$ cat src/rtl/gelato_inst_fetch_mo_if.sv
// Bundle of the fetch unit's handshakes: scheduler PC channel, I-cache
// request/response, decode output, warp flush and status signals.
interface gelato_inst_fetch_mo_if #(
    parameter int ADDR_W  = 32,
    parameter int INST_W  = 32,
    parameter int WARP_W  = 5,
    parameter int SPLIT_W = 4,
    parameter int DEPTH   = 4,
    parameter int TAG_W   = $clog2(DEPTH),
    parameter int CNT_W   = $clog2(DEPTH + 1)
);
    logic               rdy;
    // scheduler -> fetch
    logic               pc_valid;
    logic               pc_ready;
    logic [ADDR_W-1:0]  pc;
    logic [WARP_W-1:0]  pc_warp;
    logic [SPLIT_W-1:0] pc_split;
    // fetch -> I-cache
    logic               req_valid;
    logic               req_ready;
    logic [ADDR_W-1:0]  req_addr;
    logic [TAG_W-1:0]   req_tag;
    // I-cache -> fetch
    logic               resp_valid;
    logic [TAG_W-1:0]   resp_tag;
    logic [INST_W-1:0]  resp_data;
    // fetch -> decode
    logic               out_valid;
    logic               out_ready;
    logic [ADDR_W-1:0]  out_pc;
    logic [WARP_W-1:0]  out_warp;
    logic [SPLIT_W-1:0] out_split;
    logic [INST_W-1:0]  out_inst;
    // warp squash
    logic               flush_valid;
    logic [WARP_W-1:0]  flush_warp;
    // status
    logic [CNT_W-1:0]   outstanding;
    logic               err_spurious;

    // Fetch unit side.
    modport master (
        input  rdy, pc_valid, pc, pc_warp, pc_split, req_ready,
               resp_valid, resp_tag, resp_data, out_ready, flush_valid, flush_warp,
        output pc_ready, req_valid, req_addr, req_tag, out_valid, out_pc,
               out_warp, out_split, out_inst, outstanding, err_spurious
    );

    // Surrounding pipeline side.
    modport slave (
        output rdy, pc_valid, pc, pc_warp, pc_split, req_ready,
               resp_valid, resp_tag, resp_data, out_ready, flush_valid, flush_warp,
        input  pc_ready, req_valid, req_addr, req_tag, out_valid, out_pc,
               out_warp, out_split, out_inst, outstanding, err_spurious
    );
endinterface

$ cat src/rtl/gelato_inst_fetch_mo.sv
// Multi-outstanding instruction fetch with an in-order reorder table.
// The slot index doubles as the I-cache tag; responses may return in any
// order and are released to decode strictly from the head slot.
module gelato_inst_fetch_mo #(
    parameter int ADDR_W  = 32,
    parameter int INST_W  = 32,
    parameter int WARP_W  = 5,
    parameter int SPLIT_W = 4,
    parameter int DEPTH   = 4,
    parameter int TAG_W   = $clog2(DEPTH)
) (
    input  logic clk,
    input  logic rst_n,
    gelato_inst_fetch_mo_if.master bus
);
    localparam int CNT_W = $clog2(DEPTH + 1);

    // Per-slot state gathered into vectors/arrays for head/tag indexing.
    logic [DEPTH-1:0]   slot_valid;
    logic [DEPTH-1:0]   slot_done;
    logic [DEPTH-1:0]   slot_killed;
    logic [ADDR_W-1:0]  slot_pc    [DEPTH];
    logic [WARP_W-1:0]  slot_warp  [DEPTH];
    logic [SPLIT_W-1:0] slot_split [DEPTH];
    logic [INST_W-1:0]  slot_inst  [DEPTH];

    logic [TAG_W-1:0]  head_reg;
    logic [TAG_W-1:0]  tail_reg;
    logic              req_valid_reg;
    logic [ADDR_W-1:0] req_addr_reg;
    logic [TAG_W-1:0]  req_tag_reg;
    logic [CNT_W-1:0]  outstanding_reg;
    logic              err_reg;

    logic full;
    logic pc_ready;
    logic alloc;
    logic alloc_killed;
    logic head_valid;
    logic head_done;
    logic head_killed;
    logic out_valid;
    logic retire;
    logic resp_hit;

    // Full, allocate, retire and response-hit decisions from registered state.
    always_comb begin
        full         = &slot_valid;
        pc_ready     = bus.rdy && !full && (!req_valid_reg || bus.req_ready);
        alloc        = bus.pc_valid && pc_ready;
        alloc_killed = bus.flush_valid && (bus.pc_warp == bus.flush_warp);
        head_valid   = slot_valid[head_reg];
        head_done    = slot_done[head_reg];
        head_killed  = slot_killed[head_reg];
        out_valid    = bus.rdy && head_valid && head_done && !head_killed;
        // killed entries drain without a decode handshake
        retire       = bus.rdy && head_valid && head_done && (head_killed || bus.out_ready);
        resp_hit     = bus.resp_valid && slot_valid[bus.resp_tag] && !slot_done[bus.resp_tag];
    end

    genvar gi;
    generate
        for (gi = 0; gi < DEPTH; gi++) begin : g_slot
            logic               valid_reg;
            logic               done_reg;
            logic               killed_reg;
            logic [ADDR_W-1:0]  pc_reg;
            logic [WARP_W-1:0]  warp_reg;
            logic [SPLIT_W-1:0] split_reg;
            logic [INST_W-1:0]  inst_reg;

            logic is_tail;
            logic is_head;
            logic is_resp;
            assign is_tail = (tail_reg == TAG_W'(gi));
            assign is_head = (head_reg == TAG_W'(gi));
            assign is_resp = (bus.resp_tag == TAG_W'(gi));

            // Slot status: allocate at tail, free at head, mark done/killed otherwise.
            always_ff @(posedge clk or negedge rst_n) begin
                if (!rst_n) begin
                    valid_reg  <= 1'b0;
                    done_reg   <= 1'b0;
                    killed_reg <= 1'b0;
                end else if (alloc && is_tail) begin
                    valid_reg  <= 1'b1;
                    done_reg   <= 1'b0;
                    killed_reg <= alloc_killed;
                end else if (retire && is_head) begin
                    valid_reg  <= 1'b0;
                    done_reg   <= 1'b0;
                    killed_reg <= 1'b0;
                end else begin
                    if (resp_hit && is_resp) begin
                        done_reg <= 1'b1;
                    end
                    if (bus.flush_valid && valid_reg && (warp_reg == bus.flush_warp)) begin
                        killed_reg <= 1'b1;
                    end
                end
            end

            // Slot payload: request fields at allocation, instruction on response.
            always_ff @(posedge clk) begin
                if (alloc && is_tail) begin
                    pc_reg    <= bus.pc;
                    warp_reg  <= bus.pc_warp;
                    split_reg <= bus.pc_split;
                end
                if (resp_hit && is_resp) begin
                    inst_reg <= bus.resp_data;
                end
            end

            assign slot_valid[gi]  = valid_reg;
            assign slot_done[gi]   = done_reg;
            assign slot_killed[gi] = killed_reg;
            assign slot_pc[gi]     = pc_reg;
            assign slot_warp[gi]   = warp_reg;
            assign slot_split[gi]  = split_reg;
            assign slot_inst[gi]   = inst_reg;
        end
    endgenerate

    // Pointers, request register, occupancy counter and sticky error flag.
    always_ff @(posedge clk or negedge rst_n) begin
        if (!rst_n) begin
            head_reg        <= '0;
            tail_reg        <= '0;
            req_valid_reg   <= 1'b0;
            req_addr_reg    <= '0;
            req_tag_reg     <= '0;
            outstanding_reg <= '0;
            err_reg         <= 1'b0;
        end else begin
            if (alloc) begin
                tail_reg <= tail_reg + TAG_W'(1);
            end
            if (retire) begin
                head_reg <= head_reg + TAG_W'(1);
            end
            // request holds until the cache takes it; a new fire replaces it
            if (!req_valid_reg || bus.req_ready) begin
                req_valid_reg <= alloc;
                if (alloc) begin
                    req_addr_reg <= bus.pc;
                    req_tag_reg  <= tail_reg;
                end
            end
            outstanding_reg <= outstanding_reg + CNT_W'(alloc) - CNT_W'(retire);
            if (bus.resp_valid && !resp_hit) begin
                err_reg <= 1'b1;
            end
        end
    end

    assign bus.pc_ready     = pc_ready;
    assign bus.req_valid    = req_valid_reg;
    assign bus.req_addr     = req_addr_reg;
    assign bus.req_tag      = req_tag_reg;
    assign bus.out_valid    = out_valid;
    assign bus.out_pc       = slot_pc[head_reg];
    assign bus.out_warp     = slot_warp[head_reg];
    assign bus.out_split    = slot_split[head_reg];
    assign bus.out_inst     = slot_inst[head_reg];
    assign bus.outstanding  = outstanding_reg;
    assign bus.err_spurious = err_reg;
endmodule

$ cat src/flat_wrapper.sv
// flat-port wrapper written by rule: the top's interface ports become plain ports
module gelato_inst_fetch_mo_flat 
#(
    parameter int ADDR_W  = 32,
    parameter int INST_W  = 32,
    parameter int WARP_W  = 5,
    parameter int SPLIT_W = 4,
    parameter int DEPTH   = 4,
    parameter int TAG_W   = $clog2(DEPTH)
)
  (clk, rst_n, bus_rdy, bus_pc_valid, bus_pc, bus_pc_warp, bus_pc_split, bus_req_ready, bus_resp_valid, bus_resp_tag, bus_resp_data, bus_out_ready, bus_flush_valid, bus_flush_warp, bus_pc_ready, bus_req_valid, bus_req_addr, bus_req_tag, bus_out_valid, bus_out_pc, bus_out_warp, bus_out_split, bus_out_inst, bus_outstanding, bus_err_spurious);
  gelato_inst_fetch_mo_if #(.ADDR_W(ADDR_W), .INST_W(INST_W), .WARP_W(WARP_W), .SPLIT_W(SPLIT_W), .DEPTH(DEPTH), .TAG_W(TAG_W)) bus_i ();
  input  logic clk;
  input  logic rst_n;
  input wire logic [$bits(bus_i.rdy)-1:0] bus_rdy;
  input wire logic [$bits(bus_i.pc_valid)-1:0] bus_pc_valid;
  input wire logic [$bits(bus_i.pc)-1:0] bus_pc;
  input wire logic [$bits(bus_i.pc_warp)-1:0] bus_pc_warp;
  input wire logic [$bits(bus_i.pc_split)-1:0] bus_pc_split;
  input wire logic [$bits(bus_i.req_ready)-1:0] bus_req_ready;
  input wire logic [$bits(bus_i.resp_valid)-1:0] bus_resp_valid;
  input wire logic [$bits(bus_i.resp_tag)-1:0] bus_resp_tag;
  input wire logic [$bits(bus_i.resp_data)-1:0] bus_resp_data;
  input wire logic [$bits(bus_i.out_ready)-1:0] bus_out_ready;
  input wire logic [$bits(bus_i.flush_valid)-1:0] bus_flush_valid;
  input wire logic [$bits(bus_i.flush_warp)-1:0] bus_flush_warp;
  output wire logic [$bits(bus_i.pc_ready)-1:0] bus_pc_ready;
  output wire logic [$bits(bus_i.req_valid)-1:0] bus_req_valid;
  output wire logic [$bits(bus_i.req_addr)-1:0] bus_req_addr;
  output wire logic [$bits(bus_i.req_tag)-1:0] bus_req_tag;
  output wire logic [$bits(bus_i.out_valid)-1:0] bus_out_valid;
  output wire logic [$bits(bus_i.out_pc)-1:0] bus_out_pc;
  output wire logic [$bits(bus_i.out_warp)-1:0] bus_out_warp;
  output wire logic [$bits(bus_i.out_split)-1:0] bus_out_split;
  output wire logic [$bits(bus_i.out_inst)-1:0] bus_out_inst;
  output wire logic [$bits(bus_i.outstanding)-1:0] bus_outstanding;
  output wire logic [$bits(bus_i.err_spurious)-1:0] bus_err_spurious;
  assign bus_i.rdy = bus_rdy;
  assign bus_i.pc_valid = bus_pc_valid;
  assign bus_i.pc = bus_pc;
  assign bus_i.pc_warp = bus_pc_warp;
  assign bus_i.pc_split = bus_pc_split;
  assign bus_i.req_ready = bus_req_ready;
  assign bus_i.resp_valid = bus_resp_valid;
  assign bus_i.resp_tag = bus_resp_tag;
  assign bus_i.resp_data = bus_resp_data;
  assign bus_i.out_ready = bus_out_ready;
  assign bus_i.flush_valid = bus_flush_valid;
  assign bus_i.flush_warp = bus_flush_warp;
  assign bus_pc_ready = bus_i.pc_ready;
  assign bus_req_valid = bus_i.req_valid;
  assign bus_req_addr = bus_i.req_addr;
  assign bus_req_tag = bus_i.req_tag;
  assign bus_out_valid = bus_i.out_valid;
  assign bus_out_pc = bus_i.out_pc;
  assign bus_out_warp = bus_i.out_warp;
  assign bus_out_split = bus_i.out_split;
  assign bus_out_inst = bus_i.out_inst;
  assign bus_outstanding = bus_i.outstanding;
  assign bus_err_spurious = bus_i.err_spurious;
  gelato_inst_fetch_mo #(.ADDR_W(ADDR_W), .INST_W(INST_W), .WARP_W(WARP_W), .SPLIT_W(SPLIT_W), .DEPTH(DEPTH), .TAG_W(TAG_W)) u_core (.clk(clk), .rst_n(rst_n), .bus(bus_i));
endmodule
$ cat config.mk
export PLATFORM = asap7
export DESIGN_NAME = gelato_inst_fetch_mo_flat
export DESIGN_NICKNAME = d
export VERILOG_FILES = /design/src/rtl/gelato_inst_fetch_mo_if.sv /design/src/rtl/gelato_inst_fetch_mo.sv /design/src/flat_wrapper.sv
export SDC_FILE = /design/constraint.sdc
export NUM_CORES = 1
export LEC_CHECK = 0
export BUFFER_PORTS_ARGS = -buffer_cell BUFx2_ASAP7_75t_R
export CORE_ASPECT_RATIO = 0.6
export CORE_MARGIN = 1
export CORE_UTILIZATION = 59
export CORNER = TC
export DETAILED_ROUTE_END_ITERATION = 6
export PLACE_DENSITY_LB_ADDON = 0.15
export SYNTH_ARGS = -nofsm -noshare
export SYNTH_HDL_FRONTEND = slang
export SYNTH_SLANG_ARGS = --single-unit
$ cat constraint.sdc
# times in ps, capacitances in fF
create_clock -name clk -period 490 [get_ports clk]
set_clock_uncertainty 20 [all_clocks]
set_input_delay 98 -clock clk [delete_from_list [all_inputs] [get_ports clk]]
set_output_delay 98 -clock clk [all_outputs]
set_load 2 [all_outputs]
$ cat asap7_excerpts/config.mk
# Excerpt of asap7/config.mk
# The design's config.mk overrides what is set with ?=.
export DONT_USE_CELLS          = *x1p*_ASAP7* *xp*_ASAP7*
export DONT_USE_CELLS          += SDF* ICG*
export PLACE_DENSITY ?= 0.60
export MIN_ROUTING_LAYER       ?= M2
export MIN_CLK_ROUTING_LAYER   ?= M4
export MAX_ROUTING_LAYER       ?= M7
$ cat asap7_excerpts/tech.lef
# Excerpt of asap7/lef/asap7_tech_1x_201209.lef
LAYER M2
  TYPE ROUTING ;
  DIRECTION HORIZONTAL ;
  WIDTH 0.018 ;
  PITCH 0.045 0.036 ;
END M2
LAYER M3
  TYPE ROUTING ;
  DIRECTION VERTICAL ;
  PITCH 0.036 ;
  WIDTH 0.018 ;
END M3
LAYER M4
  TYPE ROUTING ;
  DIRECTION HORIZONTAL ;
  PITCH 0.048 ;
  WIDTH 0.024 ;
END M4
LAYER M5
  TYPE ROUTING ;
  DIRECTION VERTICAL ;
  PITCH 0.048 ;
  WIDTH 0.024 ;
END M5
LAYER M6
  TYPE ROUTING ;
  DIRECTION HORIZONTAL ;
  PITCH 0.064 ;
  WIDTH 0.032 ;
END M6
LAYER M7
  TYPE ROUTING ;
  DIRECTION VERTICAL ;
  PITCH 0.064 ;
  WIDTH 0.032 ;
  TYPE ROUTING ;
  DIRECTION VERTICAL ;
END M7
# Excerpt of asap7/lef/asap7sc7p5t_28_R_1x_220121a.lef
SITE asap7sc7p5t
  CLASS CORE ;
  SIZE 0.054 BY 0.270 ;
END asap7sc7p5t
$ cat asap7_excerpts/setRC.tcl
# Excerpt of asap7/setRC.tcl
# kohm/um and fF/um, for estimates until the routed wires are extracted.
set_layer_rc -layer M2 -resistance 4.62311E-02 -capacitance 1.84542E-01
set_layer_rc -layer M3 -resistance 3.63251E-02 -capacitance 1.53955E-01
set_layer_rc -layer M4 -resistance 2.03083E-02 -capacitance 1.89434E-01
set_layer_rc -layer M5 -resistance 1.93005E-02 -capacitance 1.71593E-01
set_layer_rc -layer M6 -resistance 1.18619E-02 -capacitance 1.76146E-01
set_layer_rc -layer M7 -resistance 1.25311E-02 -capacitance 1.47030E-01
set_wire_rc -signal -resistance 3.23151E-02 -capacitance 1.73323E-01
set_wire_rc -clock -resistance 5.13971E-02 -capacitance 1.44549E-01
$ cat asap7_excerpts/cells.lib
/* Excerpt of the cell library that the flow read, with its values unchanged. It holds, for a
   selection of cell families, the type with the most instances after synthesis of run 1. It also
   covers part of the worst setup path after synthesis of run 1. Some of that path's arcs have their
   delay table, with only the index points near the path's slews and loads. Where several tables fit
   an arc's edges, the slowest sets its delay; tables that set no delay on this path are left out.
   The other tables are samples, cut to their first index points. Units and nominal conditions, the
   same in each file, are given once. Other cells, attributes and tables are omitted. */
/* asap7/lib/NLDM/asap7sc7p5t_AO_RVT_TT_nldm_211120.lib.gz */
library (asap7sc7p5t_AO_RVT_TT_nldm_211120) {
  delay_model : table_lookup;
  capacitive_load_unit (1,ff);
  leakage_power_unit : "1pW";
  time_unit : "1ps";
  voltage_unit : "1V";
  nom_temperature : 25;
  nom_voltage : 0.7;
  operating_conditions (PVT_0P7V_25C) {
    process : 1;
    temperature : 25;
    voltage : 0.7;
  }
  lu_table_template (delay_template_7x7_x1) {
    variable_1 : input_net_transition;
    variable_2 : total_output_net_capacitance;
  }
  cell (AO21x1_ASAP7_75t_R) {
    area : 0.08748;
    leakage_power () {
      value : 121.333;
    }
    pin (Y) {
      direction : output;
      function : "(A1 * A2) + (B)";
      timing () {
        related_pin : "A2";
        timing_sense : positive_unate;
        timing_type : combinational;
        cell_fall (delay_template_7x7_x1) {
          index_1 ("10, 20, 40, 80");
          index_2 ("0.72, 1.44");
          values ( \
            "20.3209, 23.341", \
            "23.3386, 26.3504", \
            "28.2761, 31.4172", \
            "35.1346, 38.3814" \
          );
        }
      }
    }
    pin (A1) {
      direction : input;
      capacitance : 0.556025;
      rise_capacitance : 0.556025;
      fall_capacitance : 0.547479;
    }
    pin (A2) {
      direction : input;
      capacitance : 0.57002;
      rise_capacitance : 0.57002;
      fall_capacitance : 0.56961;
    }
    pin (B) {
      direction : input;
      capacitance : 0.570737;
      rise_capacitance : 0.56451;
      fall_capacitance : 0.570737;
    }
  }
}
/* asap7/lib/NLDM/asap7sc7p5t_INVBUF_RVT_TT_nldm_220122.lib.gz */
library (asap7sc7p5t_INVBUF_RVT_TT_nldm_211120) {
  lu_table_template (delay_template_7x7_x1) {
    variable_1 : input_net_transition;
    variable_2 : total_output_net_capacitance;
  }
  cell (BUFx2_ASAP7_75t_R) {
    area : 0.0729;
    leakage_power () {
      value : 136.426;
    }
    pin (Y) {
      direction : output;
      function : "A";
    }
    pin (A) {
      direction : input;
      capacitance : 0.534279;
      rise_capacitance : 0.534279;
      fall_capacitance : 0.53423;
    }
  }
  cell (INVx1_ASAP7_75t_R) {
    area : 0.04374;
    leakage_power () {
      value : 51.1588;
    }
    pin (Y) {
      direction : output;
      function : "!A";
      timing () {
        related_pin : "A";
        timing_sense : negative_unate;
        timing_type : combinational;
        cell_fall (delay_template_7x7_x1) {
          index_1 ("40, 80");
          index_2 ("1.44, 2.88, 5.76");
          values ( \
            "17.8226, 24.5832, 35.049", \
            "23.7179, 33.1966, 47.1425" \
          );
        }
      }
    }
    pin (A) {
      direction : input;
      capacitance : 0.619928;
      rise_capacitance : 0.619928;
      fall_capacitance : 0.619647;
    }
  }
}
/* asap7/lib/NLDM/asap7sc7p5t_OA_RVT_TT_nldm_211120.lib.gz */
library (asap7sc7p5t_OA_RVT_TT_nldm_211120) {
  lu_table_template (delay_template_7x7_x1) {
    variable_1 : input_net_transition;
    variable_2 : total_output_net_capacitance;
  }
  cell (OA211x2_ASAP7_75t_R) {
    area : 0.11664;
    pin (Y) {
      direction : output;
      function : "(A1 * B * C) + (A2 * B * C)";
      timing () {
        related_pin : "C";
        timing_sense : positive_unate;
        timing_type : combinational;
        when : "(A1 * A2 * B)";
        cell_fall (delay_template_7x7_x1) {
          index_1 ("10, 20, 40");
          index_2 ("2.88, 5.76");
          values ( \
            "42.7264, 49.1665", \
            "46.1781, 52.5883", \
            "53.8421, 60.2916" \
          );
        }
      }
    }
    pin (A1) {
      direction : input;
      capacitance : 0.488092;
      rise_capacitance : 0.483123;
      fall_capacitance : 0.488092;
    }
    pin (A2) {
      direction : input;
      capacitance : 0.516908;
      rise_capacitance : 0.516651;
      fall_capacitance : 0.516908;
    }
    pin (B) {
      direction : input;
      capacitance : 0.393812;
      rise_capacitance : 0.393812;
      fall_capacitance : 0.387549;
    }
    pin (C) {
      direction : input;
      capacitance : 0.404454;
      rise_capacitance : 0.404454;
      fall_capacitance : 0.395856;
    }
  }
}
/* asap7/lib/NLDM/asap7sc7p5t_SEQ_RVT_TT_nldm_220123.lib */
library (asap7sc7p5t_SEQ_RVT_TT_nldm_220123) {
  power_lut_template (passive_power_template_7x1) {
    variable_1 : input_transition_time;
  }
  cell (DFFHQNx1_ASAP7_75t_R) {
    area : 0.2916;
    leakage_power () {
      value : 229.737;
    }
    pin (QN) {
      direction : output;
      function : "IQN";
    }
    pin (CLK) {
      direction : input;
      capacitance : 0.474736;
      rise_capacitance : 0.474467;
      fall_capacitance : 0.474736;
      internal_power () {
        when : "(!D * !QN)";
        fall_power (passive_power_template_7x1) {
          index_1 ("5, 10");
          values ( \
            "0.573837, 0.570405" \
          );
        }
      }
    }
    pin (D) {
      direction : input;
      capacitance : 0.558822;
      rise_capacitance : 0.558822;
      fall_capacitance : 0.555706;
    }
    ff (IQN,IQNN) {
      clocked_on : "CLK";
      next_state : "!D";
    }
  }
}
/* asap7/lib/NLDM/asap7sc7p5t_SIMPLE_RVT_TT_nldm_211120.lib.gz */
library (asap7sc7p5t_SIMPLE_RVT_TT_nldm_211120) {
  lu_table_template (delay_template_7x7_x1) {
    variable_1 : input_net_transition;
    variable_2 : total_output_net_capacitance;
  }
  cell (AND3x1_ASAP7_75t_R) {
    area : 0.08748;
    pin (Y) {
      direction : output;
      function : "(A * B * C)";
      timing () {
        related_pin : "B";
        timing_sense : positive_unate;
        timing_type : combinational;
        cell_fall (delay_template_7x7_x1) {
          index_1 ("5, 10");
          index_2 ("1.44, 2.88");
          values ( \
            "17.1845, 22.0656", \
            "19.0343, 23.9222" \
          );
        }
      }
    }
    pin (A) {
      direction : input;
      capacitance : 0.589755;
      rise_capacitance : 0.589102;
      fall_capacitance : 0.589755;
    }
    pin (B) {
      direction : input;
      capacitance : 0.553015;
      rise_capacitance : 0.553015;
      fall_capacitance : 0.541101;
    }
    pin (C) {
      direction : input;
      capacitance : 0.55229;
      rise_capacitance : 0.55229;
      fall_capacitance : 0.539277;
    }
  }
  cell (FAx1_ASAP7_75t_R) {
    area : 0.20412;
    pin (CON) {
      direction : output;
      function : "(!A * !B) + (!A * !CI) + (!B * !CI)";
      timing () {
        related_pin : "B";
        timing_sense : negative_unate;
        timing_type : combinational;
        when : "(!A * CI)";
        cell_rise (delay_template_7x7_x1) {
          index_1 ("5, 10, 20");
          index_2 ("0.72, 1.44");
          values ( \
            "20.7294, 26.5292", \
            "22.0323, 27.8644", \
            "25.1712, 31.0582" \
          );
        }
      }
    }
    pin (SN) {
      direction : output;
      function : "(A * B * !CI) + (A * !B * CI) + (!A * B * CI) + (!A * !B * !CI)";
    }
    pin (A) {
      direction : input;
      capacitance : 1.82696;
      rise_capacitance : 1.82329;
      fall_capacitance : 1.82696;
    }
    pin (B) {
      direction : input;
      capacitance : 1.99671;
      rise_capacitance : 1.99586;
      fall_capacitance : 1.99671;
    }
    pin (CI) {
      direction : input;
      capacitance : 1.49446;
      rise_capacitance : 1.4923;
      fall_capacitance : 1.49446;
    }
  }
  cell (NOR2x1_ASAP7_75t_R) {
    area : 0.08748;
    leakage_power () {
      value : 82.0628;
    }
    pin (Y) {
      direction : output;
      function : "(!A * !B)";
    }
    pin (A) {
      direction : input;
      capacitance : 1.00136;
      rise_capacitance : 0.963743;
      fall_capacitance : 1.00136;
    }
    pin (B) {
      direction : input;
      capacitance : 1.01718;
      rise_capacitance : 1.01718;
      fall_capacitance : 1.01471;
    }
  }
  cell (XNOR2x2_ASAP7_75t_R) {
    area : 0.16038;
    pin (Y) {
      direction : output;
      function : "(A * B) + (!A * !B)";
      timing () {
        related_pin : "A";
        timing_sense : negative_unate;
        timing_type : combinational;
        when : "!B";
        cell_fall (delay_template_7x7_x1) {
          index_1 ("40, 80, 160");
          index_2 ("1.44, 2.88");
          values ( \
            "43.2003, 46.8208", \
            "49.7252, 53.332", \
            "58.8622, 62.4794" \
          );
        }
      }
    }
    pin (A) {
      direction : input;
      capacitance : 0.972655;
      rise_capacitance : 0.968393;
      fall_capacitance : 0.972655;
    }
    pin (B) {
      direction : input;
      capacitance : 0.940348;
      rise_capacitance : 0.940348;
      fall_capacitance : 0.83577;
    }
  }
}
# The excerpt's cells in the synthesized netlist of run 1
# synth_cells_by_type
lib_cell	n	area_um2
AO21x1	341	29.831
DFFHQNx1	292	85.147
INVx1	226	9.885
NOR2x1	155	13.559
BUFx2	128	9.331
OA211x2	80	9.331
XNOR2x2	21	3.368
AND3x1	6	0.525
FAx1	1	0.204
types not in the excerpt (26)	630	78.368
total	1880	239.549

# Slew, load and delay along the worst setup path after synthesis of run 1
# OpenSTA, ideal clock, no wires.
# synth_path_start
path_kind	register -> register
launch_clock_arrival_ps	0.0
# synth_path_arcs
lib_cell	pins	edge_in_out	input_transition_ps	load_cap_fF	arc_delay_ps
DFFASRHQNx1	CLK -> QN	rise -> rise	0.0	3.77	67.6
INVx1	A -> Y	rise -> fall	46.7	2.47	24.0
OA211x2	C -> Y	fall -> fall	26.9	3.02	49.1
OR3x1	C -> Y	fall -> fall	21.0	3.95	44.7
AO21x1	A2 -> Y	fall -> fall	32.9	0.54	25.8
AND3x1	B -> Y	fall -> fall	9.4	2.00	20.7
FAx1	B -> CON	fall -> rise	16.6	0.97	26.1
XNOR2x2	A -> Y	rise -> fall	41.7	0.84	42.0
XNOR2x2	B -> Y	fall -> rise	10.3	0.56	27.8
# synth_capture
arrival_time_ps	327.8
required_time_ps	451.1
path_slack_ps	123.3

==> run_results.csv, run 1 <==
group,metric,value,unit
synth,netlist_top_cells_area,"DFFHQNx1, AO21x1, DFFASRHQNx1",
layout,fin_nets,2134,
drt,drt_iter0_drc,454,
pwr,p_per_area,18000,mW/mm2
clock_network,clk_pin_slew,20,ps
drt,num_vias,17500,
sta,holdWs,12.0,ps
floorplanning,io_pins,202,
synth,yosys.area.top_type_share,0.355,
sta,slew_headroom,0.432,
setup_path,cp.arrival,367,ps
sta,setup_tns,0,ps
setup_path,worst-path-max-fanout,85,
pwr,peakVddDrop,6180,uV
clock_network,clk_path_buf_depth,3,
layout,final_cells,2200,
synth,ys_warn_count,1,
drt,wl_per_cell,2.41,um
drt,drtAntennaViolNets,0,
sta,slew_violations,0,
synth,async_reset_ff_frac,0.159,
layout,syn_to_final_growth,9.15,%
clock_network,cts_tree,"built",
floorplanning,die_area,493,um2
synth,synth_seq_area_share,0.442,
synth,avgSynthCellArea,0.127,um2
hold_path,hold_path.class,"primary input to flop",
sta,clock.fmax,2060,MHz
setup_path,crit-reg2reg-launch,"u_core.head_reg[1]$_DFFE_PN0P_",
drt,via_per_inst,7.94,
synth,synth_cells,1880,
layout,layout_commonest_cell,"AO21x1",
sta,rsz0062_at_grt,"false",
sta,min_period_over_period,0.990,
floorplanning,row_count,57,
drt,first_pass_iters,4,
floorplanning,core_area,400,um2
placed_design,placed_cell_area,253,um2
floorplanning,start_util,0.599,
setup_path,r2r_end,"u_core.bus.outstanding[2]$_DFF_PN0_",
layout,layout-drive-gt1-share,0.302,
sta,finalSetupViolations,0,
synth,ys.flop_type,"DFFHQNx1",
synth,synth_seq_cells,347,
layout,design_area,261,um2
synth,synth_compound_area_frac,0.241,
global_routing,grt_start_max_net_pins,170,
pwr,p_leak,208,nW
outcome,outcome,"completed",
drt,route.detailed.drc,0,
setup_path,worst_setup_path_end_kind,"output port",
placed_design,hpwl,3350,um
sta,tightest_slew,182,ps
drt,drt_wl_total,5290,um
setup_path,start_kind,"flop",
clock_network,clk-insertion-delay-late,90,ps
pwr,p_total,4.70,mW
layout,mostFrequentLayoutCells,"AO21x1, DFFHQNx1, INVx1, BUFx2, NOR2x1",
setup_path,endpoint,"bus_out_inst[12]",
synth,yosys.area_share.adder,0.000852,
floorplanning,die_x,28.0,um
setup_path,path_class,"flop to output port",
layout,n_antenna_cell,0,
sta,period_needed,485,ps
clock_network,cts_buffers,18,
synth,yosysTopAreaCell,"DFFHQNx1",
setup_path,r2r_cells,8,
synth,ys_types,35,
placed_design,place_congestion,0.558,
setup_path,cp-startpoint,"u_core.head_reg[0]$_DFFE_PN0P_",
placed_design,port_buffers,201,
setup_path,required,372,ps
placed_design,place_inst,2162,
clock_network,htreeDepth,1,
clock_network,root_buffer,"BUFx8",
clock_network,cts.sinks,347,
setup_path,r2r_slack,70,ps
synth,synth_xor_area_frac,0.0154,
global_routing,grt_pass1_wl,8130,um
sta,finalHoldViolCount,0,
job,maxCapViolations,0,
global_routing,grt_pass1_vias,15600,
synth,synth.cell_area,240,um2
floorplanning,die_y,17.6,um
global_routing,global_route.usage.total,0.125,
synth,synth_comb_area_leader,"compound AO/OA/AOI/OAI gates",
synth,synth-simple-area-share,0.208,
global_routing,grt_overflow,0,
[per-layer routing]
| metal | share of wire | vias to the layer above | track usage | wire (um) |
|---|---|---|---|---|
| M1 | - | 6574 | - | - |
| M2 | 0.40 | 9486 | 0.325 | 2110 |
| M3 | 0.44 | 1236 | 0.232 | 2320 |
| M4 | 0.12 | 179 | 0.0296 | 646 |
| M5 | 0.040 | 2 | 0.0280 | 211 |
| M6 | 0 | 0 | 0 | 0 |
| M7 | 0 | - | 0 | 0 |
[critical path, stage by stage, from the launching register on]
cell	delay [ps]
DFFASRHQNx1	61
BUFx6f	28
BUFx24	32
NAND2x1	37
OA211x2	33
AO21x1	18
BUFx2	22
[power by group]
part | internal [mW] | switching (mW) | total (mW)
Clock | 0.290 | 0.289 | 0.578
Sequential | 1.60 | 0.270 | 1.87
Combinational | 1.16 | 1.10 | 2.25
[cell usage after synthesis, types with 35 or more instances]
library cell	n
INVx1	226
BUFx2	128
OR4x1	105
NOR2x1	155
AND5x1	35
AND2x2	84
OA21x2	99
DFFHQNx1	292
AO21x1	341
OR2x2	45
OAI21x1	49
DFFASRHQNx1	55
NAND2x1	86
OA211x2	80
[kinds of logic (layout without fill, tap and decap cells)]
group	count (synthesis)	count (layout)
buffers and inverters	383	506
adder cells (fa/ha/maj)	1	1
AO/OA/AOI/OAI	588	588
XOR/XNOR	23	23
flip-flops	347	347
AND/OR/NAND/NOR	537	537
other	1	55
[repair_timing]
action / in CTS / in global routing
setup endpoints to repair: 67 / 32
pin swaps: 0 / 6
cloned: 0 / 1
gates resized for setup: 2 / 4
setup buffers: 4 / 0
hold buffers: 1 / 0
hold endpoints to repair: 1 / 0
[stage by stage]
step | util | setup slack [ps]
floorplan | - | 123
global placement | 0.634 | 60.3
detailed placement | 0.634 | 55.4
CTS | 0.653 | 13.1
global route | 0.654 | 0.912
finish | 0.654 | 4.83
[final cells by class]
type | instances | area, um2
fill | 2118 | 138
multi-input combinational | 1149 | 112
sequential | 347 | 106
timing repair buffer | 246 | 20.1
inverter | 228 | 10.0
clock buffer | 26 | 6.66
tap | 143 | 4.17
tie | 55 | 2.41
clock inverter | 6 | 0.525
[worst min-delay path by stage]
stage	from	endpoint	slack, ps	depth (start not counted)
after floorplan	u_core.g_slot[1].inst_reg[21]$_DFFE_PP_	u_core.g_slot[1].inst_reg[21]$_DFFE_PP_	31	1
after global placement	u_core.g_slot[1].inst_reg[21]$_DFFE_PP_	u_core.g_slot[1].inst_reg[21]$_DFFE_PP_	33	1
after detailed placement	u_core.g_slot[1].inst_reg[21]$_DFFE_PP_	u_core.g_slot[1].inst_reg[21]$_DFFE_PP_	34	1
after CTS	bus_pc_split[0]	u_core.g_slot[1].split_reg[0]$_DFFE_PP_	10	2
after global routing	bus_pc_split[0]	u_core.g_slot[1].split_reg[0]$_DFFE_PP_	7	2
final	bus_pc_split[2]	u_core.g_slot[0].split_reg[2]$_DFFE_PP_	12	2
No activity file was read; power rests on OpenSTA's default activity.
==> inputs of run 2 (changes only) <==
Settings changed: SETUP_SLACK_MARGIN from default to 15.0.
==> run 2 against run 1 <==
Net effect: critical path type unchanged; clock power is essentially flat; combinational power about the same; register-to-register slack got worse by 14 ps; utilization increased by 0.12 points; die area unchanged; count of clock-buffer cells in the layout unchanged; sequential cell count is the same; first-iteration DRC count is 5.1% lower; via count decreased by 0.25%.
==> run_results.csv, run 2 (synthesis results as in run 1) <==
group,metric,value,unit
outcome,outcome,"completed",
global_routing,grt_use_m4,0.0296,
sta,clock.fmax,2060,MHz
setup_path,r2r_end,"u_core.bus.outstanding[2]$_DFF_PN0_",
sta,finalSetupViolations,0,
sta,slew_headroom,0.460,
pwr,p_per_area,18000,mW/mm2
placed_design,hpwl,3350,um
drt,wl_per_cell,2.39,um
clock_network,cts_tree,"built",
layout,n_antenna_cell,0,
setup_path,required,372,ps
setup_path,cp.arrival,366,ps
drt,route.detailed.drc,0,
global_routing,grt_busiest_layer,"M2",
pwr,swShare,0.351,
drt,drt_iter0_drc,431,
placed_design,dpl_worst_slack,55.4,ps
setup_path,path_class,"flop to output port",
pwr,p_clk_frac,0.123,
drt,via_per_inst,7.92,
sta,slew_violations,0,
floorplanning,die_area,493,um2
global_routing,grt_overflow,0,
clock_network,htreeDepth,1,
drt,drt_wl_total,5270,um
setup_path,endpoint,"bus_out_pc[11]",
layout,layout_commonest_cell,"AO21x1",
job,maxCapViolations,0,
pwr,peakVddDrop,6210,uV
pwr,combPwrFrac,0.479,
floorplanning,core_area,400,um2
global_routing,use_m2,0.325,
floorplanning,die_y,17.6,um
placed_design,place_congestion,0.558,
setup_path,worst_setup_path_end_kind,"output port",
setup_path,r2r_slack,56,ps
pwr,switchingPower,1.66,mW
global_routing,grt_pass1_vias,15600,
sta,finalHoldViolCount,0,
floorplanning,row_count,57,
floorplanning,io_pins,202,
pwr,internal_power,3.06,mW
hold_path,hold_path.class,"primary input to flop",
clock_network,clk-insertion-delay-late,90,ps
drt,wl_m4,639,um
clock_network,root_buffer,"BUFx8",
setup_path,r2r_cells,9,
global_routing,global_route.usage.total,0.125,
drt,wl_m2,2100,um
floorplanning,die_x,28.0,um
layout,fin_util,0.655,
layout,layout-drive-gt1-share,0.305,
clock_network,clk_pin_slew,20,ps
pwr,pwr-share-seq,0.398,
sta,layout_setup_ws,5.52,ps
setup_path,start_kind,"flop",
sta,period_needed,484,ps
drt,first_pass_iters,4,
sta,min_period_over_period,0.989,
clock_network,clk_path_buf_depth,3,
drt,drtAntennaViolNets,0,
setup_path,worst-path-max-fanout,85,
setup_path,cp-startpoint,"u_core.head_reg[0]$_DFFE_PN0P_",
sta,tightest_slew,173,ps
clock_network,cts.sinks,347,
pwr,p_leak,209,nW
layout,mostFrequentLayoutCells,"AO21x1, DFFHQNx1, INVx1, BUFx2, NOR2x1",
global_routing,grt_start_max_net_pins,170,
global_routing,gr-usage-m3,0.232,
layout,syn_to_final_growth,9.35,%
placed_design,port_buffers,201,
sta,setup_tns,0,ps
layout,fin_nets,2135,
floorplanning,start_util,0.599,
clock_network,cts_buffers,18,
drt,routed-wl-m3,2320,um
layout,fillers,2115,
global_routing,grt_pass1_wl,8130,um
setup_path,crit-reg2reg-launch,"u_core.head_reg[1]$_DFFE_PN0P_",
drt,num_vias,17400,
[run 2: cell types whose count changed in the layout (fill, tap and decap cells not counted), sizes merged]
cell,before,now
BUF,272,273
[run 2: worst min-delay path by stage]
stage                                             from  cells after the start                                 endpoint  slack, ps
2_1_floorplan  u_core.g_slot[1].inst_reg[21]$_DFFE_PP_                      1  u_core.g_slot[1].inst_reg[21]$_DFFE_PP_         31
3_3_place_gp   u_core.g_slot[1].inst_reg[21]$_DFFE_PP_                      1  u_core.g_slot[1].inst_reg[21]$_DFFE_PP_         33
3_5_place_dp   u_core.g_slot[1].inst_reg[21]$_DFFE_PP_                      1  u_core.g_slot[1].inst_reg[21]$_DFFE_PP_         34
4_1_cts                                bus_pc_split[0]                      2  u_core.g_slot[1].split_reg[0]$_DFFE_PP_         10
5_1_grt                                bus_pc_split[0]                      2  u_core.g_slot[1].split_reg[0]$_DFFE_PP_          7
6_report                               bus_pc_split[0]                      2  u_core.g_slot[1].split_reg[0]$_DFFE_PP_         12
[run 2: repair_timing]
item | CTS | global route
pin swaps | 0 | 10
endpoints found under the setup margin | 73 | 47
gates cloned | 0 | 1
hold buffers | 1 | 0
endpoints found under the hold margin | 1 | 0
setup buffers | 4 | 1
gates resized for setup | 3 | 13
[run 2: final cells by class]
type	instances	area, um2	area share
sequential	347	106	0.405
timing repair buffer	247	20.3	0.0774
inverter	228	10.0	0.0382
multi-input combinational	1149	112	0.427
tap	143	4.17	0.0159
clock buffer	26	6.66	0.0254
clock inverter	6	0.525	0.00200
tie	55	2.41	0.00918
[run 2: metrics by stage]
stage	total power, mW	area [um2]	std cells	hold WS [ps]
floorplan	3.69	242	1934	31.0
global placement	4.10	253	2162	32.9
detailed placement	4.13	253	2162	33.6
CTS	4.70	261	2199	9.56
global route	4.87	262	2201	6.87
finish	4.71	262	2201	12.2
[run 2: power by group through the flow]
stage	Combinational [mW]	Clock [mW]	Sequential (mW)
after detailed placement	2.22	0	1.91
after floorplan	1.82	0	1.87
final	2.26	0.578	1.88
after global routing	2.37	0.605	1.90
after global placement	2.20	0	1.90
after CTS	2.24	0.583	1.87
[run 2: worst max-delay path, stage by stage (launching register included)]
cell and delay [ps]:
DFFASRHQNx1 61, BUFx6f 29, BUFx24 31, NAND2x1 36
OA211x2 32, AO21x1 19, BUFx2 24
[run 2: layer usage]
metal,share of wire,up-vias
M7,0,-
M6,0,0
M5,0.039,2
M4,0.12,181
M3,0.44,1244
M2,0.40,9430
M1,-,6576
==> inputs of run 3 (changes only) <==
Settings changed: REMOVE_ABC_BUFFERS from default to 1.
==> run 3 against run 2 <==
Net effect: the flow now finishes with violations (negative setup slack); worst hold slack improved by 2.4 ps; wire length fell by 1.9%; critical path depth did not move; maximum frequency fell by 3.0%; count of clock-buffer cells in the layout rose by 2; critical path type unchanged.
==> run_results.csv, run 3 (synthesis results as in run 1) <==
group,metric,value,unit
clock_network,clk_pin_slew,19,ps
global_routing,gr-usage-m3,0.231,
layout,fin_util,0.658,
floorplanning,die_y,17.6,um
pwr,peakVddDrop,7040,uV
sta,holdWs,14.6,ps
setup_path,required,372,ps
sta,clock.fmax,2000,MHz
layout,syn_to_final_growth,9.82,%
clock_network,clk-insertion-delay-late,89,ps
drt,num_vias,17200,
global_routing,grt_start_max_net_pins,87,
sta,tightest_slew,257,ps
drt,route.detailed.drc,0,
floorplanning,core_area,400,um2
drt,drt_iter0_drc,440,
floorplanning,die_area,493,um2
global_routing,grt_pass1_wl,8010,um
global_routing,grt_overflow,0,
sta,slew_violations,0,
placed_design,port_buffers,201,
global_routing,use_m2,0.318,
layout,fin_nets,2133,
clock_network,cts.sinks,347,
setup_path,worst_path_max_delay_cell,"DFFASRHQNx1",
outcome,failed_checks,"negative setup slack",
sta,finalHoldViolCount,0,
setup_path,worst-path-max-fanout,75,
sta,min_period_over_period,1.02,
sta,finalSetupViolations,12,
global_routing,grt_use_m4,0.0262,
clock_network,htreeDepth,1,
clock_network,cts_buffers,18,
setup_path,r2r_slack,47,ps
floorplanning,row_count,57,
placed_design,place_congestion,0.558,
pwr,p_leak,211,nW
layout,n_antenna_cell,0,
setup_path,crit_chain,"BUFx3 -> BUFx10 -> NAND2x1 -> OA211x2 -> AO21x1 -> BUFx2",
clock_network,cts_tree,"built",
global_routing,grt_pass1_vias,15600,
sta,layout_setup_ws,-9.28,ps
outcome,outcome,"finished with violations",
sta,slew_headroom,0.197,
layout,fillers,2110,
global_routing,grt_busiest_layer,"M2",
sta,period_needed,499,ps
setup_path,start_kind,"flop",
pwr,p_per_area,18100,mW/mm2
floorplanning,die_x,28.0,um
floorplanning,start_util,0.599,
clock_network,root_buffer,"BUFx8",
floorplanning,io_pins,202,
setup_path,max_stage_delay,67,ps
sta,rsz0062_at_grt,"true",
layout,mostFrequentLayoutCells,"AO21x1, DFFHQNx1, INVx1, BUFx2, NOR2x1",
setup_path,cp.arrival,381,ps
hold_path,hold_path.class,"primary input to flop",
clock_network,clk_path_buf_depth,3,
drt,drtAntennaViolNets,0,
layout,layout-drive-gt1-share,0.305,
job,maxCapViolations,0,
drt,wl_per_cell,2.35,um
layout,layout_commonest_cell,"AO21x1",
setup_path,worst_setup_path_end_kind,"output port",
drt,first_pass_iters,4,
setup_path,path_class,"flop to output port",
placed_design,hpwl,3270,um
drt,drt_wl_total,5170,um
global_routing,global_route.usage.total,0.123,
drt,via_per_inst,7.84,
==> run 3: changes by cell type in the layout (fill, tap and decap cells not counted), moves of 2 or more <==
cell,change
BUFx8,+2
NAND2x1,-2
NAND2x2,+2
BUFx6f,-2
BUFx10,+3
BUFx3,+4
BUFx16f,+2
BUFx2,-10
==> run 3: path summary, 6_finish.rpt <==
path                            cells after the start                                    start                                 endpoint
worst max-delay path                                6           u_core.head_reg[0]$_DFFE_PN0P_                         bus_out_split[1]
worst min register to register                      1  u_core.g_slot[1].inst_reg[21]$_DFFE_PP_  u_core.g_slot[1].inst_reg[21]$_DFFE_PP_
min in group asynchronous                           1                                    rst_n      u_core.bus.req_addr[22]$_DFFE_PN0P_
worst min-delay path                                2                          bus_pc_split[1]  u_core.g_slot[2].split_reg[1]$_DFFE_PP_
worst max register to register                      8           u_core.head_reg[1]$_DFFE_PN0P_      u_core.bus.outstanding[2]$_DFF_PN0_
max in group asynchronous                           2                                    rst_n      u_core.bus.req_addr[10]$_DFFE_PN0P_
==> run 3: timing repair <==
action / CTS / global route
gates cloned: 0 / 1
pin swaps: 0 / 15
gates resized for setup: 6 / 37
endpoints found under the hold margin: 1 / 0
setup endpoints to repair: 73 / 73
hold buffers: 1 / 0
setup buffers: 4 / 5
==> run 3: per-stage QoR <==
| step | worst slack, ps | instances | instance area [um2] | setup TNS [ps] | total power [mW] |
|---|---|---|---|---|---|
| after floorplan | -1194 | 1779 | 230 | -110267 | 3.48 |
| after global placement | 54.3 | 2156 | 253 | 0 | 4.09 |
| after detailed placement | 57.1 | 2156 | 253 | 0 | 4.12 |
| after CTS | 16.7 | 2193 | 261 | 0 | 4.72 |
| after global routing | -7.13 | 2199 | 263 | -58.3 | 4.92 |
| final | -9.28 | 2199 | 263 | -76.0 | 4.76 |
==> run 3: where the power goes <==
| part | total, mW | switching (mW) | internal (mW) |
|---|---|---|---|
| clock | 0.611 | 0.289 | 0.323 |
| combinational | 2.27 | 1.10 | 1.18 |
| sequential | 1.87 | 0.269 | 1.60 |
==> run 3: cell type report <==
cell class	instances	area [um2]	area share
well taps	143	4.17	0.0159
inverters	228	10.1	0.0384
clock buffers	28	7.46	0.0284
repair inverters	1	0.0583	0.000222
multi-input cells	1149	112	0.426
clock inverters	4	0.335	0.00127
repair buffers	244	20.5	0.0781
tie cells	55	2.41	0.00914
flip-flops and latches	347	106	0.403
==> run 3: layer usage <==
layer  part of all wire  vias up  routed length (um)
M5                0.041        0                 211
M3                 0.45     1192                2320
M4                 0.12      199                 610
M1                    -     6572                   -
M7                    0        -                   0
M2                 0.39     9285                2030
M6                    0        0                   0
==> run 3: worst max-delay path, delay by kind of cell (launching register included) <==
kind,cells,cell delay (ps)
flip-flops,1,67
AND/OR/NAND/NOR,1,39
AO/OA/AOI/OAI,2,50
buffers and inverters,3,84
